--- config.mk ---
export PLATFORM = ihp-sg13g2
export DESIGN_NAME = counter_access_arbiter
export DESIGN_NICKNAME = d
export VERILOG_FILES = /design/src/rtl/counter_access_arbiter_pkg.sv /design/src/rtl/counter_access_arbiter_rr_picker.sv /design/src/rtl/counter_access_arbiter.sv
export SDC_FILE = /design/constraint.sdc
export NUM_CORES = 1
export LEC_CHECK = 0
export BUFFER_PORTS_ARGS = -buffer_cell sg13g2_buf_4
export CORE_MARGIN = 25
export CORE_UTILIZATION = 39
export CTS_BUF_LIST = sg13g2_buf_16
export DETAILED_ROUTE_END_ITERATION = 12
export PLACE_DENSITY_LB_ADDON = 0.25
export SKIP_CTS_REPAIR_TIMING = 1
export SYNTH_ARGS = -nofsm -noshare
export SYNTH_HDL_FRONTEND = slang
export SYNTH_SLANG_ARGS = --single-unit
--- constraint.sdc ---
create_clock -name clock -period 1.7 [get_ports clock]
set_clock_uncertainty 0.05 [all_clocks]
set_input_delay 0.17 -clock clock [delete_from_list [all_inputs] [get_ports clock]]
set_output_delay 0.17 -clock clock [all_outputs]
set_load 0.03 [all_outputs]
--- src/rtl/counter_access_arbiter_pkg.sv ---
// Shared encodings for the counter access arbiter: FSM states, op kinds, timer width.
package counter_access_arbiter_pkg;

    typedef enum logic [1:0] {
        IDLE  = 2'b00,
        ISSUE = 2'b01,
        WAIT  = 2'b10,
        RESP  = 2'b11
    } state_t;

    typedef enum logic {
        OP_UP   = 1'b0,
        OP_DOWN = 1'b1
    } op_t;

    // Wide enough for TIMEOUT up to 15.
    localparam int TMR_W = 4;

endpackage

--- src/rtl/counter_access_arbiter_rr_picker.sv ---
// Combinational round-robin picker: first pending bit at or after ptr, wrapping.
module rr_picker #(
    parameter int NREQ = 4,
    parameter int IW   = $clog2(NREQ)
) (
    input  logic [NREQ-1:0] pending,
    input  logic [IW-1:0]   ptr,
    output logic [IW-1:0]   grant,
    output logic            valid
);

    int idx;

    always_comb begin
        grant = '0;
        valid = 1'b0;
        idx   = 0;
        for (int k = 0; k < NREQ; k++) begin
            idx = int'(ptr) + k;
            if (idx >= NREQ) idx = idx - NREQ;
            if (!valid && pending[idx]) begin
                valid = 1'b1;
                grant = idx[IW-1:0];
            end
        end
    end

endmodule

--- src/rtl/counter_access_arbiter.sv ---
// Round-robin arbiter sharing one up/down counter between NREQ requesters.
// `define COUNTER_ARB_SATURATE_EN refuses ops that would wrap the counter.
module counter_access_arbiter
    import counter_access_arbiter_pkg::*;
#(
    parameter int NREQ    = 4,
    parameter int SIZE    = 8,
    parameter int TIMEOUT = 7
) (
    input  logic            clock,
    input  logic            reset,
    input  logic [NREQ-1:0] req_up,
    input  logic [NREQ-1:0] req_down,
    output logic [NREQ-1:0] req_ack,
    output logic [NREQ-1:0] req_nack,
    output logic            cnt_up,
    output logic            cnt_down,
    input  logic            cnt_upAck,
    input  logic            cnt_downAck,
    input  logic [SIZE-1:0] cnt_value,
    output logic            busy,
    output logic            timeout_err
);

    localparam int IW = $clog2(NREQ);

    state_t          state;
    op_t             op;
    logic [IW-1:0]   rr_ptr;
    logic [IW-1:0]   gidx;
    logic [TMR_W-1:0] timer;

    logic [NREQ-1:0] pending;
    logic [IW-1:0]   pick;
    logic            pick_vld;
    logic [IW-1:0]   next_ptr;
    logic            illegal;
    logic            sat_block;
    logic            match_ack;

    assign pending  = req_up | req_down;
    assign next_ptr = (pick == IW'(NREQ - 1)) ? '0 : pick + 1'b1;
    assign illegal  = req_up[pick] & req_down[pick];
    assign match_ack = (op == OP_UP) ? cnt_upAck : cnt_downAck;
    assign busy     = (state != IDLE);

    rr_picker #(.NREQ(NREQ), .IW(IW)) u_pick (
        .pending (pending),
        .ptr     (rr_ptr),
        .grant   (pick),
        .valid   (pick_vld)
    );

`ifdef COUNTER_ARB_SATURATE_EN
    assign sat_block = req_up[pick] ? (cnt_value == '1) : (cnt_value == '0);
`else
    logic unused_cnt_value;
    assign unused_cnt_value = ^cnt_value;
    assign sat_block = 1'b0;
`endif

    always_ff @(posedge clock) begin
        if (!reset) begin
            state       <= IDLE;
            op          <= OP_UP;
            rr_ptr      <= '0;
            gidx        <= '0;
            timer       <= '0;
            cnt_up      <= 1'b0;
            cnt_down    <= 1'b0;
            req_ack     <= '0;
            req_nack    <= '0;
            timeout_err <= 1'b0;
        end else begin
            case (state)
                IDLE: begin
                    if (pick_vld) begin
                        gidx   <= pick;
                        rr_ptr <= next_ptr;
                        op     <= req_up[pick] ? OP_UP : OP_DOWN;
                        // Refused grants skip the counter entirely.
                        if (illegal || sat_block) begin
                            req_nack[pick] <= 1'b1;
                            state          <= RESP;
                        end else begin
                            cnt_up   <= req_up[pick];
                            cnt_down <= ~req_up[pick];
                            state    <= ISSUE;
                        end
                    end
                end
                ISSUE: begin
                    cnt_up   <= 1'b0;
                    cnt_down <= 1'b0;
                    timer    <= '0;
                    state    <= WAIT;
                end
                WAIT: begin
                    if (match_ack) begin
                        req_ack[gidx] <= 1'b1;
                        state         <= RESP;
                    end else if (timer == TMR_W'(TIMEOUT)) begin
                        req_nack[gidx] <= 1'b1;
                        timeout_err    <= 1'b1;
                        state          <= RESP;
                    end else begin
                        timer <= timer + 1'b1;
                    end
                end
                RESP: begin
                    req_ack  <= '0;
                    req_nack <= '0;
                    state    <= IDLE;
                end
                default: state <= IDLE;
            endcase
        end
    end

    counter_arb_firewall #(.NREQ(NREQ)) u_fw (
        .clock    (clock),
        .reset    (reset),
        .cnt_up   (cnt_up),
        .cnt_down (cnt_down),
        .req_ack  (req_ack),
        .req_nack (req_nack)
    );

endmodule

// Protocol firewall: counter never sees both directions, at most one response per cycle.
module counter_arb_firewall #(
    parameter int NREQ = 4
) (
    input logic            clock,
    input logic            reset,
    input logic            cnt_up,
    input logic            cnt_down,
    input logic [NREQ-1:0] req_ack,
    input logic [NREQ-1:0] req_nack
);

    always_ff @(posedge clock) begin
        if (reset) begin
            assert (!(cnt_up && cnt_down));
            assert ($onehot0(req_ack | req_nack));
        end
    end

endmodule

Yosys cells after proc, flatten, opt, wreduce, memory -nomap -nowiden

Cells that the tools add are included.

Add/subtract/negate cells: 9
Mux-type cells: 56
Reduce and logical (&&, ||, !) cells: 21
Shift operators: 0
Equal/unequal tests: 13
Divide/modulo/power cells: 0
Bitwise gates (word level): 7
Order comparisons: 12
$mul: 0

Operator list:

| kind                    | count |
|---|---|
| $lt A32 B4 Y1 const B   | 4 |
| $mux W32                | 4 |
| $ge A32 B4 Y1 const B   | 3 |
| $sub A32 B4 Y32 const B | 3 |
| $mux W4                 | 7 |
| $mux W1                 | 22 |
| $mux W2                 | 9 |
| $or A4 B4 Y4            | 4 |
| $pmux W4 S2             | 2 |
| $ne A2 B2 Y1 const B    | 7 |
| $bmux W1 S2             | 6 |
| $pmux W4 S3             | 1 |
| $reduce_and A3 Y1       | 3 |
| $pmux W2 S4             | 1 |
| $reduce_bool A2 Y1      | 4 |
| $add A2 B2 Y3 const B   | 2 |
| $eq A2 B2 Y1 const B    | 3 |
| $lt A2 B3 Y1 const B    | 2 |
| $reduce_and A2 Y1       | 3 |
| $logic_and A1 B1 Y1     | 5 |
| $reduce_and A5 Y1       | 1 |
| $add A4 B1 Y4 const B   | 1 |
| $demux W1 S2            | 2 |
| $eq A4 B3 Y1 const B    | 1 |
| other kinds (13)        | 18 |

Latch bits: 0
Memory bits (writable): 0
Memories: 0
Register bits: 22
Input port bits: 20
Output and inout bits: 12
Logic and storage cells: 128
ROM bits: 0

Logic depth before layout (Yosys ltp)

Gate-level depths: netlist (run 1).

Depth in word-level cells: 23
Gate-level depth with buffers: 9
Depth with buffers taken out: 7

Cells and area by module

A second synthesis (run 1) with hierarchy kept.

Cells, all modules: 138
Area total of the unflattened synthesis: 2164.5 µm²

Modules (own cells, without submodules):

| module                 | area an instance (µm²) | instances | cells each | sequential area each (µm²) |
|---|---|---|---|---|
| counter_access_arbiter | 2033.8                 | 1         | 124        | 1077.8 |
| rr_picker              | 130.6                  | 1         | 14         | 0.0 |

Worst setup path after synthesis (run 1)

OpenSTA, ideal clock, no wires.

Path type: input to register
From: input req_up[0]
To: register req_nack[0]
Slack: 430 ps
Required time: 1529 ps
Setup time: 121 ps
Buffers on the path: 2
Arrival: 1099 ps
Stages: 9
Cell sequence: or2_1 buf_4 a221oi_1 o21ai_1 buf_4 and4_2 nor4_2 a21oi_1 nand2b_1

Longest elaborated chain between the ends: 22
Elaborated cells between the ends (all ways): 44
Those cells by class: order compare: 2; eq/ne: 2; mux: 29; bitwise: 3; reduce/logical: 8

RTL lines:

| item                                                                      | line                                   | text |
|---|---|---|
| start: declaration                                                        | counter_access_arbiter.sv:12           | `input logic [NREQ-1:0] req_up,` |
| $or A4 B4 Y4                                                              | counter_access_arbiter.sv:41           | `assign pending = req_up \| req_down;` |
| $bmux W1 S2                                                               | counter_access_arbiter_rr_picker.sv:21 | `if (!valid && pending[idx]) begin` |
| $mux W1 (not written as such) (2 in a row)                                | counter_access_arbiter_rr_picker.sv:21 |  |
| $mux W1                                                                   | counter_access_arbiter_rr_picker.sv:21 |  |
| $logic_not A1 Y1                                                          | counter_access_arbiter_rr_picker.sv:21 |  |
| $logic_and A1 B1 Y1                                                       | counter_access_arbiter_rr_picker.sv:21 |  |
| $mux W1                                                                   | counter_access_arbiter_rr_picker.sv:21 |  |
| $logic_not A1 Y1                                                          | counter_access_arbiter_rr_picker.sv:21 |  |
| [... 5 more ...]                                                          | n/a                                    |  |
| $lt A2 B3 Y1 (not written as such) / $ge A2 B1 Y1 (equally long branches) | counter_access_arbiter.sv:83           | `req_nack[pick] <= 1'b1;` |
| $logic_and A1 B1 Y1 (not written as such)                                 | counter_access_arbiter.sv:83           |  |
| $mux W1 (not written as such)                                             | counter_access_arbiter.sv:83           |  |
| $demux W1 S2                                                              | counter_access_arbiter.sv:83           |  |
| $or A4 B4 Y4 (no line)                                                    | n/a                                    |  |
| $mux W4                                                                   | counter_access_arbiter.sv:82           | `if (illegal \|\| sat_block) begin` |
| $mux W4                                                                   | counter_access_arbiter.sv:77           | `if (pick_vld) begin` |
| $pmux W4 S3                                                               | counter_access_arbiter.sv:75           | `case (state)` |
| end signal: assignment                                                    | counter_access_arbiter.sv:72           | `req_nack <= '0;` |
| end signal: indexed assignment                                            | counter_access_arbiter.sv:83           |  |
| end signal: indexed assignment                                            | counter_access_arbiter.sv:103          | `req_nack[gidx] <= 1'b1;` |
| end: declaration                                                          | counter_access_arbiter.sv:15           | `output logic [NREQ-1:0] req_nack,` |

Several ways; a longest one is shown, not always the timed one. The select of a mux whose other input is x is not followed.
A chain may end at the register's enable or synchronous reset.

Worst setup path in the final report (run 1)

From: register rr_ptr[1]
To: register req_nack[0]

Longest elaborated chain between the ends: 23
Elaborated cells between the ends (all ways): 58
Those cells by class: add/sub: 7; order compare: 6; eq/ne: 2; mux: 33; bitwise: 2; reduce/logical: 8

RTL lines:

| item                                                                     | line                         | text |
|---|---|---|
| start: declaration                                                       | counter_access_arbiter.sv:29 | `logic [IW-1:0] rr_ptr;` |
| start signal: assignment                                                 | counter_access_arbiter.sv:79 | `rr_ptr <= next_ptr;` |
| parallel branches: the longest is 23 deep, another holds $sub A32 B4 Y32 | n/a                          |  |

Several ways; the timed one is not identified. The select of a mux whose other input is x is not followed.

==> results.md, run 1 <==
* Outcome: finished, final reports clean
* I/O pin count at 32
* Synth Warn # at 1
* Clk pwr share at 30.3%
* DRC Markers at 0
* Row count at 20
* Nets at 244
* Syn_area_per_cell at 14.2 µm²
* H-tree depth at 2
* DP Cell Count at 217
* CTS tree: built
* Initial antenna violation count at 0
* Tapcells at 0
* Cell with the most instances after synthesis: nor2_1
* Starting Density at 41.6%
* Mapped Area at 2490 µm²
* Num CTS Buffers at 5
* Detailed placement HPWL at 3710 µm
* Total gr overflow at 0
* Switching Fraction at 25.4%
* Die footprint at 16900 µm²
* # setup viols final at 0
* Deepest clock path buffer count at 2
* Post-synth top area share at 43.3%
* Routed Antenna Nets at 0
* Core Footprint at 5990 µm²
* Layout area overhead at 27.5%
* Clock latency on the worst-skew pair at 0.13 ns
* GRT Total Usage at 3.90%
* Drt pass-1 iters at 4
* Nature of the critical path startpoint: register
* First-pass GRT wire length at 7610 µm
* Largest net degree at the start of global routing at 9
* Cell taking the most area after synthesis: dfrbpq_1
* WL per Instance at 20.7 µm
* Seq/Total Area, Yosys at 43.3%
* F_max at 0.695 GHz
* Synth top area cells: dfrbpq_1, nor2_1, a21oi_1
* Peak supply drop at 2.25 mV
* Share of layout cells above drive strength 1 at 16.1%
* Vias in the first global route at 1303
* Final Wtd Congestion at 0.502
* Pint at 1.45 mW
* Final slew viol count at 0
* NetSw at 494 µW
* Worst Tran Pin Value at 0.440 ns
* Max-fanout violation count at 0
* Final core utilization at 53.1%
* Critical Path Fanout Max at 6
* Height of the chip at 130 µm
* I/O Buffers at 23
* Total Neg Setup Slack at 0 ns
* 1st-iter DRT viols at 59
* Max_cap viols at 0
* Routed wire length at 4650 µm
* DR vias at 1284
* Synth cell count leaders: nor2_1, dfrbpq_1, a21oi_1
* Root buffer cell: buf_16
* Period utilisation layout at 84.6%
* Final hold violation count at 0
* HP Class: in2reg
* Synth Flop Type: dfrbpq_1
* Die Span X at 130 µm
* Final non-filler cell total at 224
* PwrDens at 612 nW/µm²
* Slew HR at 82.4%
* Antenna Cells at 0
* WP data required at 1.66 ns
* Yosys cell types at 31
* Crit path capture type: register
* Count of clock tree sinks at 22
* Cell count after synthesis at 176
* Unrepaired setup endpoints after global routing: no
* Vias per inst at 5.73
* Gate power share at 25.0%
* Tmin final at 1.44 ns
* Register bit total from synthesis at 22
* Leakage at 191 nW
* Worst-path clk slew at 0.02 ns
* Worst hold margin at 0.167 ns
* CP arrival at 1.40 ns
* Worst setup path category: reg2reg
* Seq pwr share at 44.7%
==> sequential cells by signal, indices dropped and copies added, names as in the netlist <==
signal       cells
timer            4
req_nack         4
gidx             2
op               1
cnt_up           1
timeout_err      1
state            2
cnt_down         1
rr_ptr           2
req_ack          4
==> layer usage <==
metal | up-vias | GRT usage, % | share of wire (%) | wire, µm
Metal5 | - | 0 | 0 | 0
Metal3 | 11 | 6.43 | 46 | 2120
Metal1 | 706 | - | - | -
Metal4 | 0 | 0 | 0.90 | 42
Metal2 | 567 | 9.50 | 53 | 2480
==> metrics by stage <==
stage	power [mW]	worst slack, ns	instance area, µm²
final	1.94	0.262	3180
after global routing	2.05	0.141	3180
after CTS	1.96	0.263	3180
after detailed placement	1.36	0.183	2940
after global placement	1.36	0.170	2940
after floorplan	1.21	0.430	2640
==> cells in the final DEF, fill, tap and decap left out, types with 4 or more instances in the layout <==
cell and instances:
nor2_1 26, buf_4 23, dfrbpq_1 22, tiehi 22
a21oi_1 18, inv_1 17, o21ai_1 17, nand2_1 9
nand3_1 9, a221oi_1 7, and2_1 7, nand2b_1 6
buf_16 5, or2_1 4, and3_1 4, nor3_1 4
==> power by group through the flow <==
| stage | sequential (mW) | combinational (mW) | clock [mW] |
|---|---|---|---|
| 6_report | 0.870 | 0.486 | 0.589 |
| 5_1_grt | 0.881 | 0.546 | 0.619 |
| 3_5_place_dp | 0.876 | 0.485 | 0 |
| 3_3_place_gp | 0.875 | 0.484 | 0 |
| 2_1_floorplan | 0.899 | 0.310 | 0 |
| 4_1_cts | 0.871 | 0.489 | 0.599 |
==> cell families (layout without fill, tap and decap cells) <==
| family | after synthesis | in the layout | share of synthesized area (%) |
|---|---|---|---|
| mux | 2 | 2 | 1.46 |
| simple gates | 81 | 81 | 29.3 |
| buf+inv | 22 | 49 | 5.97 |
| flops | 22 | 22 | 43.3 |
| xor+xnor | 1 | 1 | 0.583 |
| other cells | 1 | 22 | 0.291 |
| compound gates | 47 | 47 | 19.2 |
==> worst max-delay path: stages, from the launching register on <==
cell and delay [ns]:
dfrbpq_1 0.22, nor2_1 0.13, a22oi_1 0.19, or2_2 0.19
and4_2 0.12, nor4_2 0.22, a21oi_1 0.11, nand2b_1 0.10
==> final cells by class <==
class	count	area (µm²)
clock buffer	5	227
multi-input combinational	131	1260
tie	22	160
fill	355	2810
inverter	16	88.9
clock inverter	2	10.9
sequential	22	1080
timing repair buffer	26	356
==> path summary, 6_finish.rpt <==
path / from / end / slack [ns] / cells after the start
setup / recovery: rr_ptr[1]$_SDFFE_PN0P_ / req_nack[0]$_SDFFE_PN0P_ / 0.26 / 7
hold / removal: reset / rr_ptr[0]$_SDFFE_PN0P_ / 0.17 / 3
setup reg to reg: rr_ptr[1]$_SDFFE_PN0P_ / req_nack[0]$_SDFFE_PN0P_ / 0.26 / 7
hold reg to reg: req_nack[3]$_SDFFE_PN0P_ / req_nack[3]$_SDFFE_PN0P_ / 0.23 / 2
Note: power is estimated with default switching activity, not from simulation.
==> run 2: changes to the inputs <==
==> constraint.sdc (replaced) <==
create_clock -name clock -period 1.3 [get_ports clock]
set_clock_uncertainty 0.05 [all_clocks]
set_input_delay 0.13 -clock clock [delete_from_list [all_inputs] [get_ports clock]]
set_output_delay 0.13 -clock clock [all_outputs]
set_load 0.03 [all_outputs]
==> run 2 against run 1 <==
Effect of this change:
- the flow now finishes with violations (setup timing)
- wire length up 12%
- flip-flop and latch count unchanged
- power up 39%
- first-iteration DRC count up 12%
- utilization up 7.3 points
- critical path depth up 3
- via count up 15%
- non-clock buffer count up 46
- sequential power up 31%
- sequential share of layout area down 4.0 points
- critical path type is now in2reg
- critical endpoint is now state[1]$_SDFFE_PN0P_
==> results.md, run 2 (synthesis results as in run 1) <==
* Antenna Cells at 0 (unchanged)
* Initial antenna violation count at 0 (unchanged)
* Max-fanout violation count at 0 (unchanged)
* Filler cells at 361 (+1.7%)
* Area of the multi-input gates at 1290 µm² (+2.5%)
* Worst-path clk slew at 0.02 ns (about the same)
* Worst setup path category: in2reg
* Critical Path Fanout Max at 5 (-1)
* Most common cell after layout, fill and taps aside: buf_1
* First-pass GRT wire length at 8120 µm (+6.7%)
* GRT Total Usage at 4.11% (+0.21 points)
* # setup viols final at 2 (+2)
* Vias in the first global route at 1435 (+10%)
* Nature of the critical path startpoint: primary input
* Outcome: finished with violations
* Root buffer cell: buf_16
* PwrDens at 749 nW/µm² (+22%)
* Failing checks: setup timing
* Final hold violation count at 0 (unchanged)
* Leading registers by flop count: req_ack x4, req_nack x4, timer x4
* H-tree depth at 2 (unchanged)
* Crit path capture type: register
* Routed wire length at 5200 µm (+12%)
* Tmin final at 1.31 ns
* Core Footprint at 5990 µm² (unchanged)
* Slew HR at 91.1% (+8.6 points)
* 1st-iter DRT viols at 66 (+12%)
* Final Wtd Congestion at 0.485 (-3.5%)
* Leakage at 165 nW (-13%)
* DP Cell Count at 256 (+18%)
* Count of clock tree sinks at 22 (unchanged)
* I/O Buffers at 23 (unchanged)
* Starting Density at 41.6% (unchanged)
* Peak supply drop at 7.57 mV (+240%)
* Final WS setup at -0.0138 ns (-0.275 ns)
* Row count at 20 (unchanged)
* Deepest clock path buffer count at 2 (unchanged)
* Share of layout cells above drive strength 1 at 20.0% (+3.9 points)
* CP arrival at 1.28 ns (-0.12 ns)
* Worst hold margin at 0.133 ns (-0.0341 ns)
* Detailed placement HPWL at 3980 µm (+7.4%)
* Worst Tran Pin Value at 0.224 ns (-0.217 ns)
* Routed Antenna Nets at 0 (unchanged)
* HP Class: in2reg
* Max_cap viols at 0 (unchanged)
* Unrepaired setup endpoints after global routing: yes
* Register area at 1080 µm² (+0.34%)
* Final slew viol count at 0 (unchanged)
* I/O pin count at 32 (unchanged)
* Total gr overflow at 0 (unchanged)
* Final non-filler cell total at 270 (+21%)
* Die Span X at 130 µm (unchanged)
* Tapcells at 0 (unchanged)
* Die footprint at 16900 µm² (unchanged)
* Num CTS Buffers at 5 (unchanged)
* CTS tree: built
* Commonest non-fill, non-tap cells in the layout: buf_1, nor2_1, buf_4
* WL per Instance at 19.3 µm (-7.1%)
* Vias per inst at 5.45 (-5.0%)
* F_max at 0.761 GHz
* DRC Markers at 0 (unchanged)
* Height of the chip at 130 µm (unchanged)
* Clock latency on the worst-skew pair at 0.13 ns (about the same)
* Layout area overhead at 45.0%
* Drt pass-1 iters at 4 (unchanged)
* Period utilisation layout at 101%
* Largest net degree at the start of global routing at 9 (unchanged)
* Nets at 290 (+19%)
* WP data required at 1.26 ns (-0.40 ns)
* DR vias at 1471 (+15%)
[run 2: changes by cell type in the layout (fill, tap and decap cells not counted), sizes merged]
| cell | before | now |
|---|---|---|
| buf | 31 | 77 |
[run 2: cell type report]
cell class              count  share of cell area [%]
inverters                  16                    2.56
clock buffers               5                    6.28
multi-input cells         131                    35.7
flip-flops and latches     22                    29.9
clock inverters             2                   0.301
repair buffers             72                    20.8
tie cells                  22                    4.42
[run 2: metrics by stage]
| stage | instance area, µm² | util [%] | setup WS [ns] | setup TNS, ns | power (mW) |
|---|---|---|---|---|---|
| final | 3610 | 60.3 | -0.0138 | -0.0238 | 2.71 |
| after global routing | 3610 | 60.3 | -0.0816 | -0.271 | 2.83 |
| after CTS | 3460 | 57.8 | -0.0464 | -0.0801 | 2.63 |
| after detailed placement | 3230 | 53.9 | -0.103 | -0.540 | 1.85 |
| after global placement | 3230 | 53.9 | -0.0882 | -0.375 | 1.84 |
| after floorplan | 2640 | - | 0.0699 | 0 | 1.58 |
[run 2: worst max-delay path: stages]
cell and delay, ns:
buf_16 0.06, or2_1 0.15, a221oi_1 0.18, o21ai_1 0.14, buf_2 0.12, and4_2 0.10
nor4_2 0.21, buf_1 0.12, nor2_1 0.03, nor2_1 0.05
[run 2: path summary, 6_finish.rpt]
check | startpoint | endpoint | slack (ns) | cells after the start
hold / removal | reset | rr_ptr[0]$_SDFFE_PN0P_ | 0.13 | 3
setup reg to reg | rr_ptr[1]$_SDFFE_PN0P_ | state[1]$_SDFFE_PN0P_ | -0.01 | 9
setup / recovery | req_down[0] | state[1]$_SDFFE_PN0P_ | -0.01 | 10
hold reg to reg | req_nack[3]$_SDFFE_PN0P_ | req_nack[3]$_SDFFE_PN0P_ | 0.23 | 2
[run 2: report_power, final]
| group | internal [mW] | total, mW | switching [mW] |
|---|---|---|---|
| clock network | 0.564 | 0.778 | 0.214 |
| registers | 1.08 | 1.14 | 0.0596 |
| logic | 0.362 | 0.794 | 0.433 |
| total | 2.00 | 2.71 | 0.706 |
[run 2: routing by layer]
layer   share of wire (%)  vias to the layer above  wire [µm]  track usage, %
Metal1                  -                      794          -               -
Metal2                 56                      668       2890            10.2
Metal3                 44                        9       2280            6.61
Metal4               0.50                        0         26               0
Metal5                  0                        -          0               0
==> run 3: changes to the inputs <==
--- a/config.mk
+++ b/config.mk
@@ -6,7 +6,7 @@
 export NUM_CORES = 1
 export LEC_CHECK = 0
 export BUFFER_PORTS_ARGS = -buffer_cell sg13g2_buf_4
-export CORE_MARGIN = 25
+export CORE_MARGIN = 24
 export CORE_UTILIZATION = 39
 export CTS_BUF_LIST = sg13g2_buf_16
 export DETAILED_ROUTE_END_ITERATION = 12
==> constraint.sdc (replaced) <==
create_clock -name clock -period 1.2 [get_ports clock]
set_clock_uncertainty 0.05 [all_clocks]
set_input_delay 0.12 -clock clock [delete_from_list [all_inputs] [get_ports clock]]
set_output_delay 0.12 -clock clock [all_outputs]
set_load 0.03 [all_outputs]
==> run 3 against run 2 <==
Effect of this change:
- the run still ends with setup timing unresolved
- die area decreased by 3.1%
- count of clock-buffer cells in the layout unchanged
- sequential share of layout area increased by 0.32 points
- combinational power increased by 7.9%
- power increased by 7.9%
- clock power increased by 7.2%
- non-clock buffer count unchanged
- critical path depth unchanged
- worst hold slack got worse by 0.015 ns
==> results.md, run 3 (synthesis results as in run 1) <==
* Outcome: finished with violations
* Failing checks: setup timing
* 1st-iter DRT viols at 75 (+14%)
* Detailed placement HPWL at 4030 µm (+1.1%)
* Starting Density at 41.4% (-0.25 points)
* Commonest non-fill, non-tap cells in the layout: buf_1, nor2_1, buf_4
* Drt pass-1 iters at 4 (unchanged)
* Crit path buffers/inverters at 4 (+1)
* Nets at 290 (unchanged)
* Height of the chip at 128 µm (-1.5%)
* Routed Antenna Nets at 0 (unchanged)
* Total Neg Setup Slack at -0.418 ns (-0.394 ns)
* Vias per inst at 5.20 (-4.6%)
* Most common cell on crit path: buf_1
* Leakage at 176 nW (+6.2%)
* DR vias at 1403 (-4.6%)
* PwrDens at 817 nW/µm² (+9.1%)
* H-tree depth at 2 (unchanged)
* Worst-path clk slew at 0.02 ns (about the same)
* HP Class: in2reg
* Cell Area, Placed at 3220 µm² (-0.28%)
* Crit path capture type: register
* Routed wire length at 5020 µm (-3.6%)
* GRT Total Usage at 4.31% (+0.20 points)
* Crit-path max cell delay at 0.21 ns (about the same)
* Final non-filler cell total at 270 (unchanged)
* Die Span X at 128 µm (-1.5%)
* Final hold violation count at 0 (unchanged)
* Unrepaired setup endpoints after global routing: yes
* Vias in the first global route at 1379 (-3.9%)
* Final instance area at 3570 µm² (-1.1%)
* Delay-heaviest family, CP: buffers and inverters
* WP data required at 1.16 ns (-0.10 ns)
* Initial antenna violation count at 0 (unchanged)
* Filler cells at 337 (-6.6%)
* Leading registers by flop count: req_ack x4, req_nack x4, timer x4
* CP arrival at 1.27 ns (about the same)
* I/O pin count at 32 (unchanged)
* Largest net degree at the start of global routing at 9 (unchanged)
* Layout area overhead at 43.5%
* # setup viols final at 8 (+6)
* DRC Markers at 0 (unchanged)
* Total gr overflow at 0 (unchanged)
* I/O Buffers at 23 (unchanged)
* Slew HR at 92.3% (+1.3 points)
* WL per Instance at 18.6 µm (-3.6%)
* Deepest clock path buffer count at 2 (unchanged)
* Tmin final at 1.31 ns
* Max-fanout violation count at 0 (unchanged)
* Clock latency on the worst-skew pair at 0.13 ns (about the same)
* Final slew viol count at 0 (unchanged)
* Metal3 routed WL at 2030 µm (-11%)
* DP Cell Count at 255 (-0.39%)
* Critical Path Fanout Max at 5 (unchanged)
* Tapcells at 0 (unchanged)
* Num CTS Buffers at 5 (unchanged)
* Worst Tran Pin Value at 0.192 ns (-0.0320 ns)
* Most common cell after layout, fill and taps aside: buf_1
* DRT Metal2 WL at 2930 µm (+1.2%)
* Peak supply drop at 5.15 mV (-32%)
* Period utilisation layout at 109%
* Core Footprint at 6020 µm² (+0.61%)
* Final Wtd Congestion at 0.460 (-5.1%)
* Row count at 20 (unchanged)
* WL Metal4 at 52 µm (+100%)
* Share of layout cells above drive strength 1 at 20.0% (unchanged)
* Max_cap viols at 0 (unchanged)
* First-pass GRT wire length at 7950 µm (-2.1%)
* CTS tree: built
* Die footprint at 16400 µm² (-3.1%)
* Placement Setup Slack at -0.175 ns (-0.0717 ns)
* Worst setup path category: reg2reg
* Count of clock tree sinks at 22 (unchanged)
* Critical path, cell by cell: buf_1 -> a221oi_1 -> o21ai_1 -> buf_2 -> a221oi_1 -> buf_1 -> nor4_2 -> buf_1 -> nor2_1 -> nor2_1
* Nature of the critical path startpoint: register
* Max stage delay cell, worst path: dfrbpq_2
* Final WS setup at -0.106 ns (-0.0926 ns)
* F_max at 0.765 GHz
* Antenna Cells at 0 (unchanged)
* Root buffer cell: buf_16
run 3: cell types whose count changed in the layout (fill, tap and decap cells not counted):
cell / change
nand2_1: +1
buf_2: +1
inv_2: +1
inv_1: -1
buf_16: -1
nand2_2: -1
run 3: final timing paths:
check                                            start                endpoint  slack [ns]  cells after the start
worst max-delay path            rr_ptr[1]$_SDFFE_PN0P_   state[1]$_SDFFE_PN0P_       -0.11                     10
worst min-delay path                             reset  rr_ptr[1]$_SDFFE_PN0P_        0.12                      3
worst max register to register  rr_ptr[1]$_SDFFE_PN0P_   state[1]$_SDFFE_PN0P_       -0.11                     10
worst min register to register   timer[3]$_SDFFE_PN0P_   timer[3]$_SDFFE_PN0P_        0.23                      2
run 3: worst register-to-register path: stages (launching register included):
cell	delay, ns
dfrbpq_2	0.21
buf_1	0.08
a221oi_1	0.04
o21ai_1	0.17
buf_2	0.13
a221oi_1	0.06
buf_1	0.10
nor4_2	0.15
buf_1	0.11
nor2_1	0.03
nor2_1	0.05
run 3: area by class of cell:
type                       count  area, µm²  share of cell area, %
multi-input combinational    131       1280                   35.9
inverter                      16       94.3                   2.64
clock inverter                 2       10.9                  0.305
sequential                    22       1080                   30.3
timing repair buffer          72        717                   20.1
tie                           22        160                   4.47
clock buffer                   5        227                   6.35
run 3: report_power, final:
group	switching (mW)	total, mW	internal (mW)
clock network	0.223	0.834	0.611
logic	0.466	0.857	0.391
registers	0.0658	1.23	1.17
run 3: per-stage QoR:
stage                     hold slack (ns)  power [mW]  utilization, %
final                               0.118        2.92            59.3
after global routing                0.121        3.07            59.3
after CTS                           0.113        2.85            57.3
after detailed placement            0.224        2.00            53.4
after global placement              0.223        2.00            53.4
after floorplan                     0.157        1.71               -
run 3: layer usage:
metal   vias to the layer above  share of wire [%]  GRT usage, %
Metal1                      793                  -             -
Metal2                      600                 58          11.1
Metal3                       10                 41          6.63
Metal4                        0                1.0             0
Metal5                        -                  0             0
